==> src/rtl/stopwatch_pkg.sv <==
// Shared BCD types, digit limits and the load-saturation helper for the stopwatch core.

package stopwatch_pkg;

   typedef logic [3:0] bcd_t;

   localparam bcd_t DIGIT_MAX_9 = 4'd9;
   localparam bcd_t DIGIT_MAX_5 = 4'd5;
   localparam bcd_t BCD_ZERO    = 4'd0;

   // Clamp a preload digit to the largest legal value for its position.
   function automatic bcd_t sat_bcd(input bcd_t val, input bcd_t max);
      return (val > max) ? max : val;
   endfunction

endpackage

==> src/rtl/bcd_digit_counter.sv <==
// One BCD digit (0..MAX) with clear/load/step; cy_o flags carry (up) or borrow (down).

module bcd_digit_counter
   import stopwatch_pkg::*;
#(
   parameter bcd_t MAX = DIGIT_MAX_9
) (
   input  logic clk_i,
   input  logic rst_ni,
   input  logic en_i,
   input  logic down_i,
   input  logic clr_i,
   input  logic ld_i,
   input  bcd_t ld_val_i,
   output bcd_t q_o,
   output logic cy_o
);

   bcd_t q_q, q_d;

   always_comb begin
      q_d = q_q;
      if (clr_i) begin
         q_d = BCD_ZERO;
      end else if (ld_i) begin
         q_d = ld_val_i;
      end else if (en_i) begin
         if (down_i) begin
            q_d = (q_q == BCD_ZERO) ? MAX : q_q - 4'd1;
         end else begin
            q_d = (q_q == MAX) ? BCD_ZERO : q_q + 4'd1;
         end
      end
   end

   always_ff @(posedge clk_i or negedge rst_ni) begin
      if (!rst_ni) begin
         q_q <= BCD_ZERO;
      end else begin
         q_q <= q_d;
      end
   end

   assign q_o  = q_q;
   assign cy_o = en_i && (down_i ? (q_q == BCD_ZERO) : (q_q == MAX));

endmodule

==> src/rtl/stopwatch_core.sv <==
// BCD m:ss.dc up/down stopwatch with prescaler, preload, DONE/WRAP pulses.
// Optional lap/split display freeze when STOPWATCH_SPLIT_LAP_EN is defined.

module stopwatch_core
   import stopwatch_pkg::*;
#(
   parameter int unsigned TICK_DIV   = 500000,
   parameter int unsigned MIN_DIGITS = 1
) (
   input  logic                    clk_i,
   input  logic                    rst_ni,
   input  logic                    enable_i,
   input  logic                    clear_i,
   input  logic                    load_i,
   input  logic                    mode_down_i,
   input  logic [4*MIN_DIGITS-1:0] ld_min_i,
   input  logic [3:0]              ld_tensec_i,
   input  logic [3:0]              ld_sec_i,
   input  logic                    lap_i,
   output logic [4*MIN_DIGITS-1:0] min_o,
   output logic [3:0]              tensec_o,
   output logic [3:0]              sec_o,
   output logic [3:0]              decisec_o,
   output logic [3:0]              centisec_o,
   output logic                    done_o,
   output logic                    wrap_o,
   output logic                    lap_active_o
);

   localparam int unsigned NumDig = 4 + MIN_DIGITS;
   localparam int unsigned PrescW = (TICK_DIV > 1) ? $clog2(TICK_DIV) : 1;
   localparam logic [PrescW-1:0] PrescLast = PrescW'(TICK_DIV - 1);

   logic [PrescW-1:0] presc_q, presc_d;
   logic halt_q, halt_d, done_q, done_d, wrap_q, wrap_d;
   logic run, tick, step, all_zero, at_one, cnt_en;
   logic [NumDig:0]        cy;
   logic [NumDig-1:0][3:0] dig, ld_val, disp;

   // Digit index 0 = centiseconds, 3 = tens of seconds, 4.. = minutes (low first).
   always_comb begin
      ld_val    = '0;
      ld_val[2] = sat_bcd(ld_sec_i, DIGIT_MAX_9);
      ld_val[3] = sat_bcd(ld_tensec_i, DIGIT_MAX_5);
      for (int i = 0; i < int'(MIN_DIGITS); i++) begin
         ld_val[4+i] = sat_bcd(ld_min_i[4*i+:4], DIGIT_MAX_9);
      end
   end

   for (genvar g = 0; g < NumDig; g++) begin : g_dig
      localparam bcd_t Max = (g == 3) ? DIGIT_MAX_5 : DIGIT_MAX_9;
      bcd_digit_counter #(.MAX(Max)) u_dig (
         .clk_i   (clk_i),
         .rst_ni  (rst_ni),
         .en_i    (cy[g]),
         .down_i  (mode_down_i),
         .clr_i   (clear_i),
         .ld_i    (load_i),
         .ld_val_i(ld_val[g]),
         .q_o     (dig[g]),
         .cy_o    (cy[g+1])
      );
   end

   assign run      = enable_i && !halt_q;
   assign tick     = run && (presc_q == PrescLast);
   assign step     = tick && !clear_i && !load_i;
   assign all_zero = (dig == '0);
   assign at_one   = (dig[NumDig-1:1] == '0) && (dig[0] == 4'd1);
   // A down tick at 0:00.00 must not underflow, so the cascade is gated there.
   assign cnt_en   = step && !(mode_down_i && all_zero);
   assign cy[0]    = cnt_en;

   always_comb begin
      done_d  = step && mode_down_i && (all_zero || at_one);
      wrap_d  = step && !mode_down_i && cy[NumDig];
      halt_d  = halt_q;
      presc_d = presc_q;
      if (clear_i || load_i) begin
         halt_d  = 1'b0;
         presc_d = '0;
      end else begin
         if (done_d) halt_d = 1'b1;
         if (run) presc_d = tick ? '0 : presc_q + 1'b1;
      end
   end

   always_ff @(posedge clk_i or negedge rst_ni) begin
      if (!rst_ni) begin
         presc_q <= '0;
         halt_q  <= 1'b0;
         done_q  <= 1'b0;
         wrap_q  <= 1'b0;
      end else begin
         presc_q <= presc_d;
         halt_q  <= halt_d;
         done_q  <= done_d;
         wrap_q  <= wrap_d;
      end
   end

`ifdef STOPWATCH_SPLIT_LAP_EN
   logic                   lap_active_q, lap_active_d;
   logic [NumDig-1:0][3:0] lap_q, lap_d;

   always_comb begin
      lap_active_d = lap_active_q;
      lap_d        = lap_q;
      if (clear_i || load_i) begin
         lap_active_d = 1'b0;
      end else if (lap_i) begin
         lap_active_d = !lap_active_q;
         if (!lap_active_q) lap_d = dig;
      end
   end

   always_ff @(posedge clk_i or negedge rst_ni) begin
      if (!rst_ni) begin
         lap_active_q <= 1'b0;
         lap_q        <= '0;
      end else begin
         lap_active_q <= lap_active_d;
         lap_q        <= lap_d;
      end
   end

   assign disp         = lap_active_q ? lap_q : dig;
   assign lap_active_o = lap_active_q;
`else
   logic unused_lap;
   assign unused_lap   = lap_i;
   assign disp         = dig;
   assign lap_active_o = 1'b0;
`endif

   assign centisec_o = disp[0];
   assign decisec_o  = disp[1];
   assign sec_o      = disp[2];
   assign tensec_o   = disp[3];
   assign min_o      = disp[NumDig-1:4];
   assign done_o     = done_q;
   assign wrap_o     = wrap_q;

endmodule

==> config.mk <==
export PLATFORM = ihp-sg13g2
export DESIGN_NAME = stopwatch_core
export DESIGN_NICKNAME = d
export VERILOG_FILES = /design/src/rtl/stopwatch_pkg.sv /design/src/rtl/bcd_digit_counter.sv /design/src/rtl/stopwatch_core.sv
export SDC_FILE = /design/constraint.sdc
export NUM_CORES = 1
export LEC_CHECK = 0
export ABC_CLOCK_PERIOD_IN_PS = 1600
export BUFFER_PORTS_ARGS = -buffer_cell sg13g2_buf_2
export CAP_MARGIN = 20
export CELL_PAD_IN_SITES_DETAIL_PLACEMENT = 0
export CELL_PAD_IN_SITES_GLOBAL_PLACEMENT = 1
export CORE_MARGIN = 20
export CORE_UTILIZATION = 43
export DETAILED_ROUTE_END_ITERATION = 8
export HOLD_SLACK_MARGIN = 0.1
export PLACE_DENSITY = 0.79
export SYNTH_ARGS = -nofsm -noshare
export SYNTH_HDL_FRONTEND = slang
export SYNTH_SLANG_ARGS = --single-unit
==> constraint.sdc <==
create_clock -name clk_i -period 1.6 [get_ports clk_i]
set_input_delay 0 -clock clk_i [delete_from_list [all_inputs] [get_ports clk_i]]
set_output_delay 0 -clock clk_i [all_outputs]
set_load 0.03 [all_outputs]
* After elaboration in Yosys (flattened, before gate mapping)
Index checks and enable logic that the tools add are counted.
Storage, ports and cells: register bits after elaboration 42, input port bits 19, output and inout bits 23
Cells by class: add/sub/neg operators 11, magnitude comparators 3, eq/ne operators 7, multiplexer cells 43, reductions and logical operators 37
Operators by type and width (count):
- two-way mux 4 bit | 33
- two-way mux 19 bit | 3
- adder 4 x 1 -> 4 bit (second input constant) | 5
- logical NOT 20 bit | 1
- logical NOT 4 bit | 5
- subtractor 4 x 1 -> 4 bit (second input constant) | 5
- adder 19 x 1 -> 19 bit (second input constant) | 1
- equality test 19 bit (second input constant) | 1
- equality test 4 bit (second input constant) | 4
- logical AND 1 bit | 16
- logical NOT 16 bit | 1
- nonzero test 3 bit | 5
- greater-than comparator 4 bit (second input constant) | 2
- two-way mux 1 bit | 7
- logical NOT 1 bit | 5
- equality test 4 x 1 -> 1 bit (second input constant) | 1
- equality test 4 x 3 -> 1 bit (second input constant) | 1
- greater-than comparator 4 x 3 -> 1 bit (second input constant) | 1
- nonzero test 2 bit | 2
- logical OR 1 bit | 2

* Logic depth before layout (Yosys ltp)
Gate-level depths: netlist of the first run.
depth in word-level cells 13, mapped depth 9

* By module
From an unflattened synthesis of the first run, not the netlist that was laid out.
Unflattened totals: cell total of the unflattened synthesis 394, area, all modules 5689.6 µm²
By module, submodules not included:
- bcd_digit_counter at g_dig[0].u_dig ... | times used 4, cells an instance 50, area an instance 674.9 µm²
- stopwatch_core | times used 1, cells an instance 145, area an instance 2318.8 µm²
- bcd_digit_counter at g_dig[3].u_dig | times used 1, cells an instance 49, area an instance 671.3 µm²

* Least setup slack after synthesis of the first run
Ideal clock, no wire load.
path kind register to register, from reg g_dig[1].u_dig.q_q[1], to reg g_dig[4].u_dig.q_q[3], library setup time 124 ps, data arrival time 1322 ps, data required time 1476 ps, setup slack 154 ps, stages on the path, launching flop included 10, path buffers 3, path through dfrbpq_1 buf_2 nor4_1 nand2_1 or4_1 buf_2 nand4_1 buf_1 mux2_1 a21oi_1
Between the ends: word-level cells in the longest chain between the ends 9
Ends and longest elaborated chain:
- start, declared | RTL line bcd_digit_counter.sv:19 | bcd_t q_q, q_d;
- start signal, assigned | RTL line bcd_digit_counter.sv:40 | q_q <= q_d;
- logical NOT 20 bit | RTL line stopwatch_core.sv:68 | assign all_zero = (dig == '0);
- logical AND 1 bit | RTL line stopwatch_core.sv:71 | assign cnt_en = step && !(mode_down_i && all_zero);
- logical NOT 1 bit | RTL line stopwatch_core.sv:71
- logical AND 1 bit | RTL line stopwatch_core.sv:71
- logical AND 1 bit | RTL line bcd_digit_counter.sv:45 | assign cy_o = en_i && (down_i ? (q_q == BCD_ZERO) : (q_q == MAX));
- logical AND 1 bit (*) (3 in a row) | RTL line bcd_digit_counter.sv:45
- nonzero test 3 bit (no line) (*)
- end signal, assigned | RTL line bcd_digit_counter.sv:40
- end, declared | RTL line bcd_digit_counter.sv:19
Mark *: on every way between the ends. The rest lies on a longest branch, timed or not. A chain may end at the register's enable or synchronous reset.

* Final worst setup path of the first run
from reg presc_q[2], to reg g_dig[4].u_dig.q_q[0]
Between the ends: word-level cells in the longest chain between the ends 10
Ends and longest elaborated chain:
- start, declared | RTL line stopwatch_core.sv:34 | logic [PrescW-1:0] presc_q, presc_d;
- start signal, assigned | RTL line stopwatch_core.sv:95 | presc_q <= presc_d;
- equality test 19 bit | RTL line stopwatch_core.sv:66 | assign tick = run && (presc_q == PrescLast);
- logical AND 1 bit | RTL line stopwatch_core.sv:66
- logical AND 1 bit (2 in a row) | RTL line stopwatch_core.sv:67 | assign step = tick && !clear_i && !load_i;
- logical AND 1 bit | RTL line stopwatch_core.sv:71
- logical AND 1 bit (4 in a row) | RTL line bcd_digit_counter.sv:45
- nonzero test 3 bit (no line)
Every way passes these cells.

==> results.json, run 1 <==
{
  "cts_num_sinks": 42,
  "num_io_pins": 42,
  "clk_pin_slew_ns": 0.05,
  "grt_usage": 0.0657,
  "cp_common_cell": "nand4_1",
  "final_area_um2": 6420,
  "critPathMaxFanout": 6,
  "grt_pass1_vias": 3064,
  "io_buffers": 39,
  "mostFrequentLayoutCells": "48 x buf_1, 44 x nor2_1, 44 x o21ai_1",
  "clock_skew_ns": 0.00698,
  "core_area_um2": 11800,
  "drive_gt1_frac": 0.117,
  "mappedNetlistNets": 414,
  "antenna_found_initial": 0,
  "worstPathRequired_ns": 1.69,
  "cp-end-kind": "flop",
  "ys_warn_count": 1,
  "h-tree-depth": 3,
  "antenna_cells": 0,
  "hp-class": "in -> reg",
  "holdPathStages": 5,
  "r2r-end": "g_dig[4].u_dig.q_o[0]",
  "grt_max_degree": 9,
  "slew_headroom": 0.889,
  "p_leak_uw": 0.366,
  "fin_hold_ws_ns": 0.185,
  "ys_seq_elements": 42,
  "arrival_ns": 1.63,
  "hpwlAfterDp_mm": 8.60,
  "grt_pass1_wl_mm": 18.0,
  "route.metal4.wl_um": 236,
  "period_share": 0.958,
  "fin_setup_tns_ns": 0,
  "routedWlPerCell_um": 22.6,
  "setup_violations": 0,
  "drt-metal2-wl_mm": 5.83,
  "gp_congestion": 0.533,
  "wl_metal3_mm": 5.07,
  "drt-pass1-iter-count": 4,
  "timing.rr.start": "presc_q[2]",
  "cts_max_path_buffers": 2,
  "grt_overflow_total": 0,
  "postRouteAntennaNets": 0,
  "cp_slowest_cell": "and4_2",
  "worst-r2r-setup-slack_ns": 0.07,
  "drc_errors": 0,
  "cts_tree": "built",
  "status": "finished, final reports clean",
  "die_x_um": 152,
  "die-area_um2": 23100,
  "final_common_cell": "buf_1",
  "tightest_slew_ns": 0.278,
  "drtIter0Drc": 135,
  "yosysSeqAreaShare": 0.381,
  "postSynthCellCount": 395,
  "final_nets": 509,
  "row_count": 28,
  "period_minus_slack_ns": 1.53,
  "yosys.cell_types.count": 35,
  "drv_slew": 0,
  "cpPeakStageDelay_ns": 0.24,
  "power_density_nw_per_um2": 346,
  "viasPerCell": 6.11,
  "path_class": "reg -> reg",
  "min_from": "mode_down_i",
  "critPathLaunchType": "flop",
  "cp_top_family": "simple AND/OR/NAND/NOR gates",
  "initial_core_util": 0.457,
  "min_to": "g_dig[0].u_dig.q_o[1]",
  "maxCapViolations": 0,
  "synth.avg_cell_area_um2": 13.7,
  "nFillCells": 684,
  "reg2regPathDepth": 7,
  "worst_ir_drop_vdd_v": 0.00497,
  "place_area_um2": 5920,
  "fanout_violations": 0,
  "fin_util": 0.542,
  "fmax_ghz": 0.652,
  "hold_viol": 0,
  "path_cells": "and4_2 -> nand4_1 -> nor3_2 -> nand4_1 -> buf_2 -> xnor2_1 -> a221oi_1",
  "area_delta_synth_final_pct": 18.8,
  "cts_made_buffers": 9,
  "critPathBufInv": 1,
  "num_vias": 3016,
  "clock_latency_ns": 0.23,
  "tapCellCount": 0,
  "drt-total-wl_mm": 11.1,
  "chipHeight_um": 152,
  "root_buffer": "buf_4",
  "synth_area_um2": 5410
}
-- area by class of cell --
cell class,count,area [µm²],share of cell area
clock buffers,9,131,0.0203
clock inverters,6,32.7,0.00509
inverters,23,125,0.0195
multi-input cells,304,3020,0.470
flip-flops and latches,42,2060,0.320
tie cells,1,7.26,0.00113
repair buffers,109,1050,0.163
-- power breakdown --
group	internal [µW]	total, µW	switching [µW]
Clock	218	462	244
Combinational	128	304	176
Sequential	1440	1460	14.1
-- routing by layer --
layer	vias to the layer above	share of wire	track usage
Metal3	46	0.46	0.105
Metal4	0	0.021	0
Metal1	1612	-	-
Metal2	1358	0.52	0.164
Metal5	-	0	0
-- stage by stage --
stage                     cells  setup WS, ns  power (µW)
final                       494        0.0672        2220
after CTS                   493        0.0703        2230
after global routing        494       -0.0211        2300
after floorplan             395         0.154        1650
after global placement      458         0.133        1740
after detailed placement    458        0.0859        1750
-- worst min-delay path: stages --
cell,delay [ns]
buf_2,0.10
nor2b_1,0.10
o21ai_1,0.08
nand4_1,0.05
a21oi_1,0.05
-- flip-flops by register name, indices dropped and copies added, names as in the netlist --
name / flops
done_o: 1
g_dig.u_dig.q_o: 20
halt_q: 1
presc_q: 19
wrap_o: 1
-- Yosys cell counts --
master     n  area share
nor4_2     2      0.0081
nor3_1    10       0.017
and4_1     6       0.016
xor2_1    14       0.038
or2_1      6       0.010
mux2_1     7       0.023
and3_1     2      0.0047
tielo      1      0.0013
nand2b_1  12       0.020
a22oi_1   11       0.022
nand3_1   26       0.044
nand3b_1   3      0.0070
a221oi_1   9       0.024
buf_4      2      0.0054
nor3_2     1      0.0030
a21o_1     2      0.0047
nand2_1   32       0.043
nor4_1     9       0.018
dfrbpq_1  42        0.38
nor2b_1   10       0.017
o21ai_1   44       0.074
buf_2      4      0.0067
and2_1     7       0.012
or3_1      1      0.0023
a21oi_1   23       0.039
buf_1     19       0.026
nand4_1   12       0.024
nor2_2     1      0.0020
and4_2     1      0.0030
or4_1      1      0.0027
nor2b_2    1      0.0023
nor2_1    44       0.059
inv_1     23       0.023
xnor2_1    6       0.016
nand2_2    1      0.0020
-- kinds of logic (layout without fill, tap and decap cells) --
family                 after synthesis  count (layout)  synth area share
flip-flops                          42              42             0.381
XOR/XNOR                            20              20            0.0537
AND/OR/NAND/NOR                    188             188             0.317
multiplexers                         7               7            0.0235
buffers and inverters               48             147            0.0607
AO/OA/AOI/OAI                       89              89             0.163
other                                1               1           0.00134
-- repair_timing --
item | in CTS | in global routing
endpoints found under the setup margin | 0 | 8
hold buffers | 20 | 0
endpoints found under the hold margin | 18 | 0
gates resized for setup | 0 | 1
setup buffers | 0 | 1
-- how the worst max path moves through the flow --
stage                     depth (start not counted)                     to                   from
final                                             7  g_dig[4].u_dig.q_o[0]             presc_q[2]
after global routing                              7  g_dig[4].u_dig.q_o[0]             presc_q[2]
after CTS                                         7  g_dig[4].u_dig.q_o[0]             presc_q[2]
after detailed placement                          6  g_dig[3].u_dig.q_o[1]            presc_q[10]
after global placement                            6  g_dig[3].u_dig.q_o[1]            presc_q[10]
after floorplan                                   9  g_dig[4].u_dig.q_o[3]  g_dig[1].u_dig.q_o[1]
(Power assumes the default switching activity.)
==> run 2: changes to the inputs <==
- ABC_CLOCK_PERIOD_IN_PS: 1600 -> 1850
- clock period: 1.6 -> 1.85 ns (I/O delays scaled with it)
==> run 2 against run 1 <==
Critical path depth unchanged. Die area unchanged. Sequential power decreased by 14%. Sequential share of layout area increased by 0.38 points. Worst hold slack got worse by 0.040 ns. Clock-buffer cell count unchanged. Flip-flop and latch count unchanged. Wire length decreased by 2.2%. Non-clock buffer count decreased by 9. Design area decreased by 1.2%. Critical endpoint is now g_dig[2].u_dig.q_o[0]. Highest routed layer unchanged.
==> results.json, run 2 (synthesized netlist as in run 1, its figures left out) <==
{
  "clock_skew_ns": 0.00603,
  "drv_slew": 0,
  "path_class": "reg -> reg",
  "drc_errors": 0,
  "cts_made_buffers": 9,
  "nFillCells": 705,
  "seq_area_um2": 2060,
  "fmax_ghz": 0.611,
  "root_buffer": "buf_4",
  "num_vias": 3015,
  "tapCellCount": 0,
  "maxCapViolations": 0,
  "core_area_um2": 11800,
  "period_minus_slack_ns": 1.64,
  "grt_busiest_layer": "Metal2",
  "clock_latency_ns": 0.23,
  "setup_violations": 0,
  "grt_util_metal4": 0.000393,
  "switching_power_uw": 369,
  "switching_share": 0.193,
  "initial_core_util": 0.457,
  "slew_headroom": 0.871,
  "grt_overflow_total": 0,
  "postRouteAntennaNets": 0,
  "area_delta_synth_final_pct": 17.3,
  "grt_use_metal3": 0.107,
  "worstPathRequired_ns": 1.97,
  "row_count": 28,
  "num_io_pins": 42,
  "power_density_nw_per_um2": 302,
  "antenna_found_initial": 0,
  "intPower_uw": 1540,
  "viasPerCell": 6.22,
  "critPathMaxFanout": 7,
  "status": "finished, final reports clean",
  "largest_reg_flops": 20,
  "h-tree-depth": 3,
  "fin_setup_tns_ns": 0,
  "mostFrequentLayoutCells": "44 x nor2_1, 44 x o21ai_1, 42 x dfrbpq_1",
  "hold_viol": 0,
  "p_leak_uw": 0.369,
  "worst_ir_drop_vdd_v": 0.00557,
  "clk_pin_slew_ns": 0.05,
  "cp-end-kind": "flop",
  "critPathLaunchType": "flop",
  "gp_congestion": 0.535,
  "drive_gt1_frac": 0.113,
  "io_buffers": 39,
  "drt-total-wl_mm": 10.9,
  "p_comb_frac": 0.134,
  "cp_slowest_cell": "nor4_2",
  "fanout_violations": 0,
  "tightest_slew_ns": 0.323,
  "cp_common_cell": "nor4_2",
  "multiInputGateArea_um2": 3010,
  "fin_hold_ws_ns": 0.145,
  "grt_pass1_vias": 3044,
  "cts_num_sinks": 42,
  "arrival_ns": 1.75,
  "period_share": 0.884,
  "drtIter0Drc": 77,
  "hpwlAfterDp_mm": 8.43,
  "die-area_um2": 23100,
  "pwr-share-clk": 0.208,
  "hp-class": "in -> reg",
  "rsz0062_at_grt": "no",
  "chipHeight_um": 152,
  "cts_max_path_buffers": 2,
  "routedWlPerCell_um": 22.5,
  "holdBufCountCts": 20,
  "cts_tree": "built",
  "path_cells": "nor4_2 -> nand3_1 -> nor4_2 -> nand2_2 -> o21ai_1 -> buf_1 -> mux2_1",
  "cts_resized": 0,
  "cpPeakStageDelay_ns": 0.26,
  "antenna_cells": 0,
  "metal2_usage": 0.157,
  "die_x_um": 152,
  "cts_setup_buffers": 0,
  "seq_power_share": 0.658,
  "final_nets": 500,
  "grt_max_degree": 9,
  "grt_pass1_wl_mm": 18.0,
  "grt_usage": 0.0647,
  "drt-pass1-iter-count": 4
}
==> run 2: changes by cell type in the layout (fill, tap and decap cells not counted) <==
cell | before | now
buf_1 | 48 | 41
buf_2 | 41 | 39
nor3_2 | 2 | 1
nor3_1 | 9 | 10
==> run 2: area by class of cell <==
class                      instances  area share
multi-input combinational        304       0.475
sequential                        42       0.324
timing repair buffer             100       0.154
clock buffer                       9      0.0206
inverter                          23      0.0197
clock inverter                     6     0.00515
tie                                1     0.00114
==> run 2: stage by stage <==
step	utilization	total power [µW]	setup WS [ns]	area, µm²	std cells
global placement	0.495	1510	0.275	5860	450
finish	0.536	1910	0.214	6340	485
floorplan	-	1430	0.404	5410	395
CTS	0.536	1920	0.227	6340	485
global route	0.536	1990	0.0786	6340	485
detailed placement	0.495	1510	0.239	5860	450
==> run 2: power by group through the flow <==
stage	logic (µW)	clock network (µW)	registers, µW
after floorplan	134	0	1290
after global placement	232	0	1270
after detailed placement	233	0	1270
after CTS	257	408	1260
after global routing	283	447	1260
final	257	398	1260
==> run 2: per-layer routing <==
layer,vias up,wire [µm]
Metal4,0,240
Metal5,-,0
Metal2,1365,5510
Metal1,1591,-
Metal3,59,5140
==> run 2: path summary, 6_finish.rpt <==
check	start	slack, ns	endpoint	cells after the start
min in group asynchronous	rst_ni	0.37	g_dig[4].u_dig.q_o[0]	2
worst min-delay path	mode_down_i	0.14	g_dig[0].u_dig.q_o[2]	4
worst min register to register	presc_q[8]	0.31	presc_q[8]	1
max in group asynchronous	rst_ni	0.94	presc_q[4]	4
worst max register to register	presc_q[10]	0.21	g_dig[2].u_dig.q_o[0]	7
worst max-delay path	presc_q[10]	0.21	g_dig[2].u_dig.q_o[0]	7
==> run 2: critical path, delay by kind of cell (launching register included) <==
kind / cells / cell delay (ns)
muxes: 1 / 0.18
DFF: 1 / 0.24
AOI/OAI and AO/OA: 1 / 0.13
and+or+nand+nor: 4 / 0.82
buffers and inverters: 1 / 0.16
==> run 3: changes to the inputs <==
--- a/config.mk
+++ b/config.mk
@@ -13,4 +13,5 @@
 export CORE_MARGIN = 20
 export CORE_UTILIZATION = 43
+export CTS_BUF_LIST = sg13g2_buf_4
 export DETAILED_ROUTE_END_ITERATION = 8
 export HOLD_SLACK_MARGIN = 0.1
==> constraint.sdc (replaced) <==
create_clock -name clk_i -period 1.85 [get_ports clk_i]
set_input_delay 0.2775 -clock clk_i [delete_from_list [all_inputs] [get_ports clk_i]]
set_output_delay 0.2775 -clock clk_i [all_outputs]
set_load 0.03 [all_outputs]
==> run 3 against run 2 <==
Sequential power about the same. Non-clock buffer count down 18. Flip-flop and latch count unchanged. Worst hold slack improved by 0.094 ns. Wire length down 0.47%. Die area stayed put. Maximum frequency up 3.1%. Core utilization fell by 2.6 points. Clock skew up 0.0038 ns. Clock power is 1% higher. First-iteration DRC count increased by 78%. Largest cell class unchanged. Largest power group unchanged. Highest routed layer unchanged.
==> results.json, run 3 (synthesized netlist as in run 1, its figures left out) <==
{
  "status": "finished, final reports clean",
  "reg2regPathDepth": 6,
  "timing.rr.start": "presc_q[5]",
  "drtIter0Drc": 137,
  "dpl.cell_count": 452,
  "power_density_nw_per_um2": 315,
  "die-area_um2": 23100,
  "setup_violations": 0,
  "postRouteAntennaNets": 0,
  "largest_reg_flops": 20,
  "startpoint": "presc_q[5]",
  "routedWlPerCell_um": 23.2,
  "nFillCells": 729,
  "drc_errors": 0,
  "core_area_um2": 11800,
  "slew_headroom": 0.874,
  "root_buffer": "buf_4",
  "grt_usage": 0.0645,
  "tightest_slew_ns": 0.316,
  "cts_num_sinks": 42,
  "wl_metal3_mm": 5.09,
  "clk_pin_slew_ns": 0.05,
  "antenna_cells": 0,
  "route.metal4.wl_um": 152,
  "grt_max_degree": 9,
  "clock_skew_ns": 0.00987,
  "clock_latency_ns": 0.23,
  "worstPathRequired_ns": 1.96,
  "r2r-end": "g_dig[2].u_dig.q_o[2]",
  "hpwlAfterDp_mm": 8.46,
  "chipHeight_um": 152,
  "worst_ir_drop_vdd_v": 0.00303,
  "num_vias": 2898,
  "cts_max_path_buffers": 2,
  "drt-total-wl_mm": 10.8,
  "period_minus_slack_ns": 1.59,
  "grt_pass1_vias": 2967,
  "drt-metal2-wl_mm": 5.60,
  "drt-pass1-iter-count": 6,
  "gp_congestion": 0.534,
  "antenna_found_initial": 0,
  "grt_pass1_wl_mm": 17.7,
  "initial_core_util": 0.457,
  "viasPerCell": 6.21,
  "drv_slew": 0,
  "fanout_violations": 0,
  "h-tree-depth": 3,
  "grt_overflow_total": 0,
  "cpPeakStageDelay_ns": 0.28,
  "period_share": 0.858,
  "holdBufCountCts": 0,
  "rsz0062_at_grt": "no",
  "area_delta_synth_final_pct": 11.6,
  "cts_resized": 0,
  "cp_slowest_cell": "o21ai_1",
  "mostFrequentLayoutCells": "44 x nor2_1, 44 x o21ai_1, 43 x buf_1",
  "critPathLaunchType": "flop",
  "path_cells": "nor4_2 -> nand3_1 -> nor4_2 -> nand2_2 -> o21ai_1 -> mux2_1",
  "die_x_um": 152,
  "final_nets": 482,
  "hp-class": "in -> reg",
  "critPathMaxFanout": 6,
  "p_leak_uw": 0.379,
  "tapCellCount": 0,
  "cp_common_cell": "nor4_2",
  "cts_tree": "built",
  "cts_setup_buffers": 0,
  "drive_gt1_frac": 0.118,
  "cp-end-kind": "flop",
  "row_count": 28,
  "fin_setup_tns_ns": 0,
  "path_class": "reg -> reg",
  "arrival_ns": 1.70,
  "cts_made_buffers": 9,
  "worst-r2r-setup-slack_ns": 0.26,
  "num_io_pins": 42,
  "endpoint": "g_dig[2].u_dig.q_o[2]",
  "io_buffers": 39,
  "maxCapViolations": 0,
  "hold_viol": 0,
  "fmax_ghz": 0.630,
  "final_cell_count_no_fill": 467
}
## run 3: changes by cell type in the layout (fill, tap and decap cells not counted)
cell,delta
buf_1,+2
dlygate4sd3_1,-20
## run 3: routing by layer
| metal | track usage | vias to the layer above | part of all wire |
|---|---|---|---|
| Metal5 | 0 | - | 0 |
| Metal4 | 0 | 0 | 0.014 |
| Metal2 | 0.156 | 1307 | 0.52 |
| Metal3 | 0.107 | 33 | 0.47 |
| Metal1 | - | 1558 | - |
## run 3: area by class of cell
class                           instances  area, µm²  area share
Clock buffer                            9        131      0.0217
Multi-Input combinational cell        304       3010       0.500
Inverter                               23        125      0.0208
Clock inverter                          6       32.7     0.00541
Tie cell                                1       7.26     0.00120
Sequential cell                        42       2060       0.341
Timing Repair Buffer                   82        666       0.110
## run 3: how the worst min path moves through the flow
stage | cells past startpoint | to | startpoint
finish | 3 | g_dig[4].u_dig.q_o[1] | ld_min_i[1]
global route | 3 | g_dig[4].u_dig.q_o[2] | ld_min_i[2]
global placement | 1 | presc_q[8] | presc_q[8]
floorplan | 1 | presc_q[8] | presc_q[8]
CTS | 3 | g_dig[4].u_dig.q_o[1] | ld_min_i[1]
detailed placement | 1 | presc_q[8] | presc_q[8]
## run 3: worst max-delay path, delay by kind of cell (launching register included)
kind	cells	cell delay (ns)
flip-flops	1	0.23
AO/OA/AOI/OAI	1	0.28
AND/OR/NAND/NOR	4	0.73
multiplexers	1	0.23
## run 3: metrics by stage
step,util,setup slack (ns),cell area [µm²],power [µW],hold WS [ns]
floorplan,-,0.403,5410,1430,0.279
global placement,0.496,0.189,5870,1510,0.309
detailed placement,0.496,0.165,5870,1510,0.320
CTS,0.510,0.236,6030,1910,0.225
global route,0.510,0.148,6030,1970,0.223
finish,0.510,0.263,6030,1900,0.239
## run 3: power breakdown
part | internal [µW] | switching (µW)
Clock | 189 | 213
Combinational | 88.8 | 147
Sequential | 1250 | 12.5
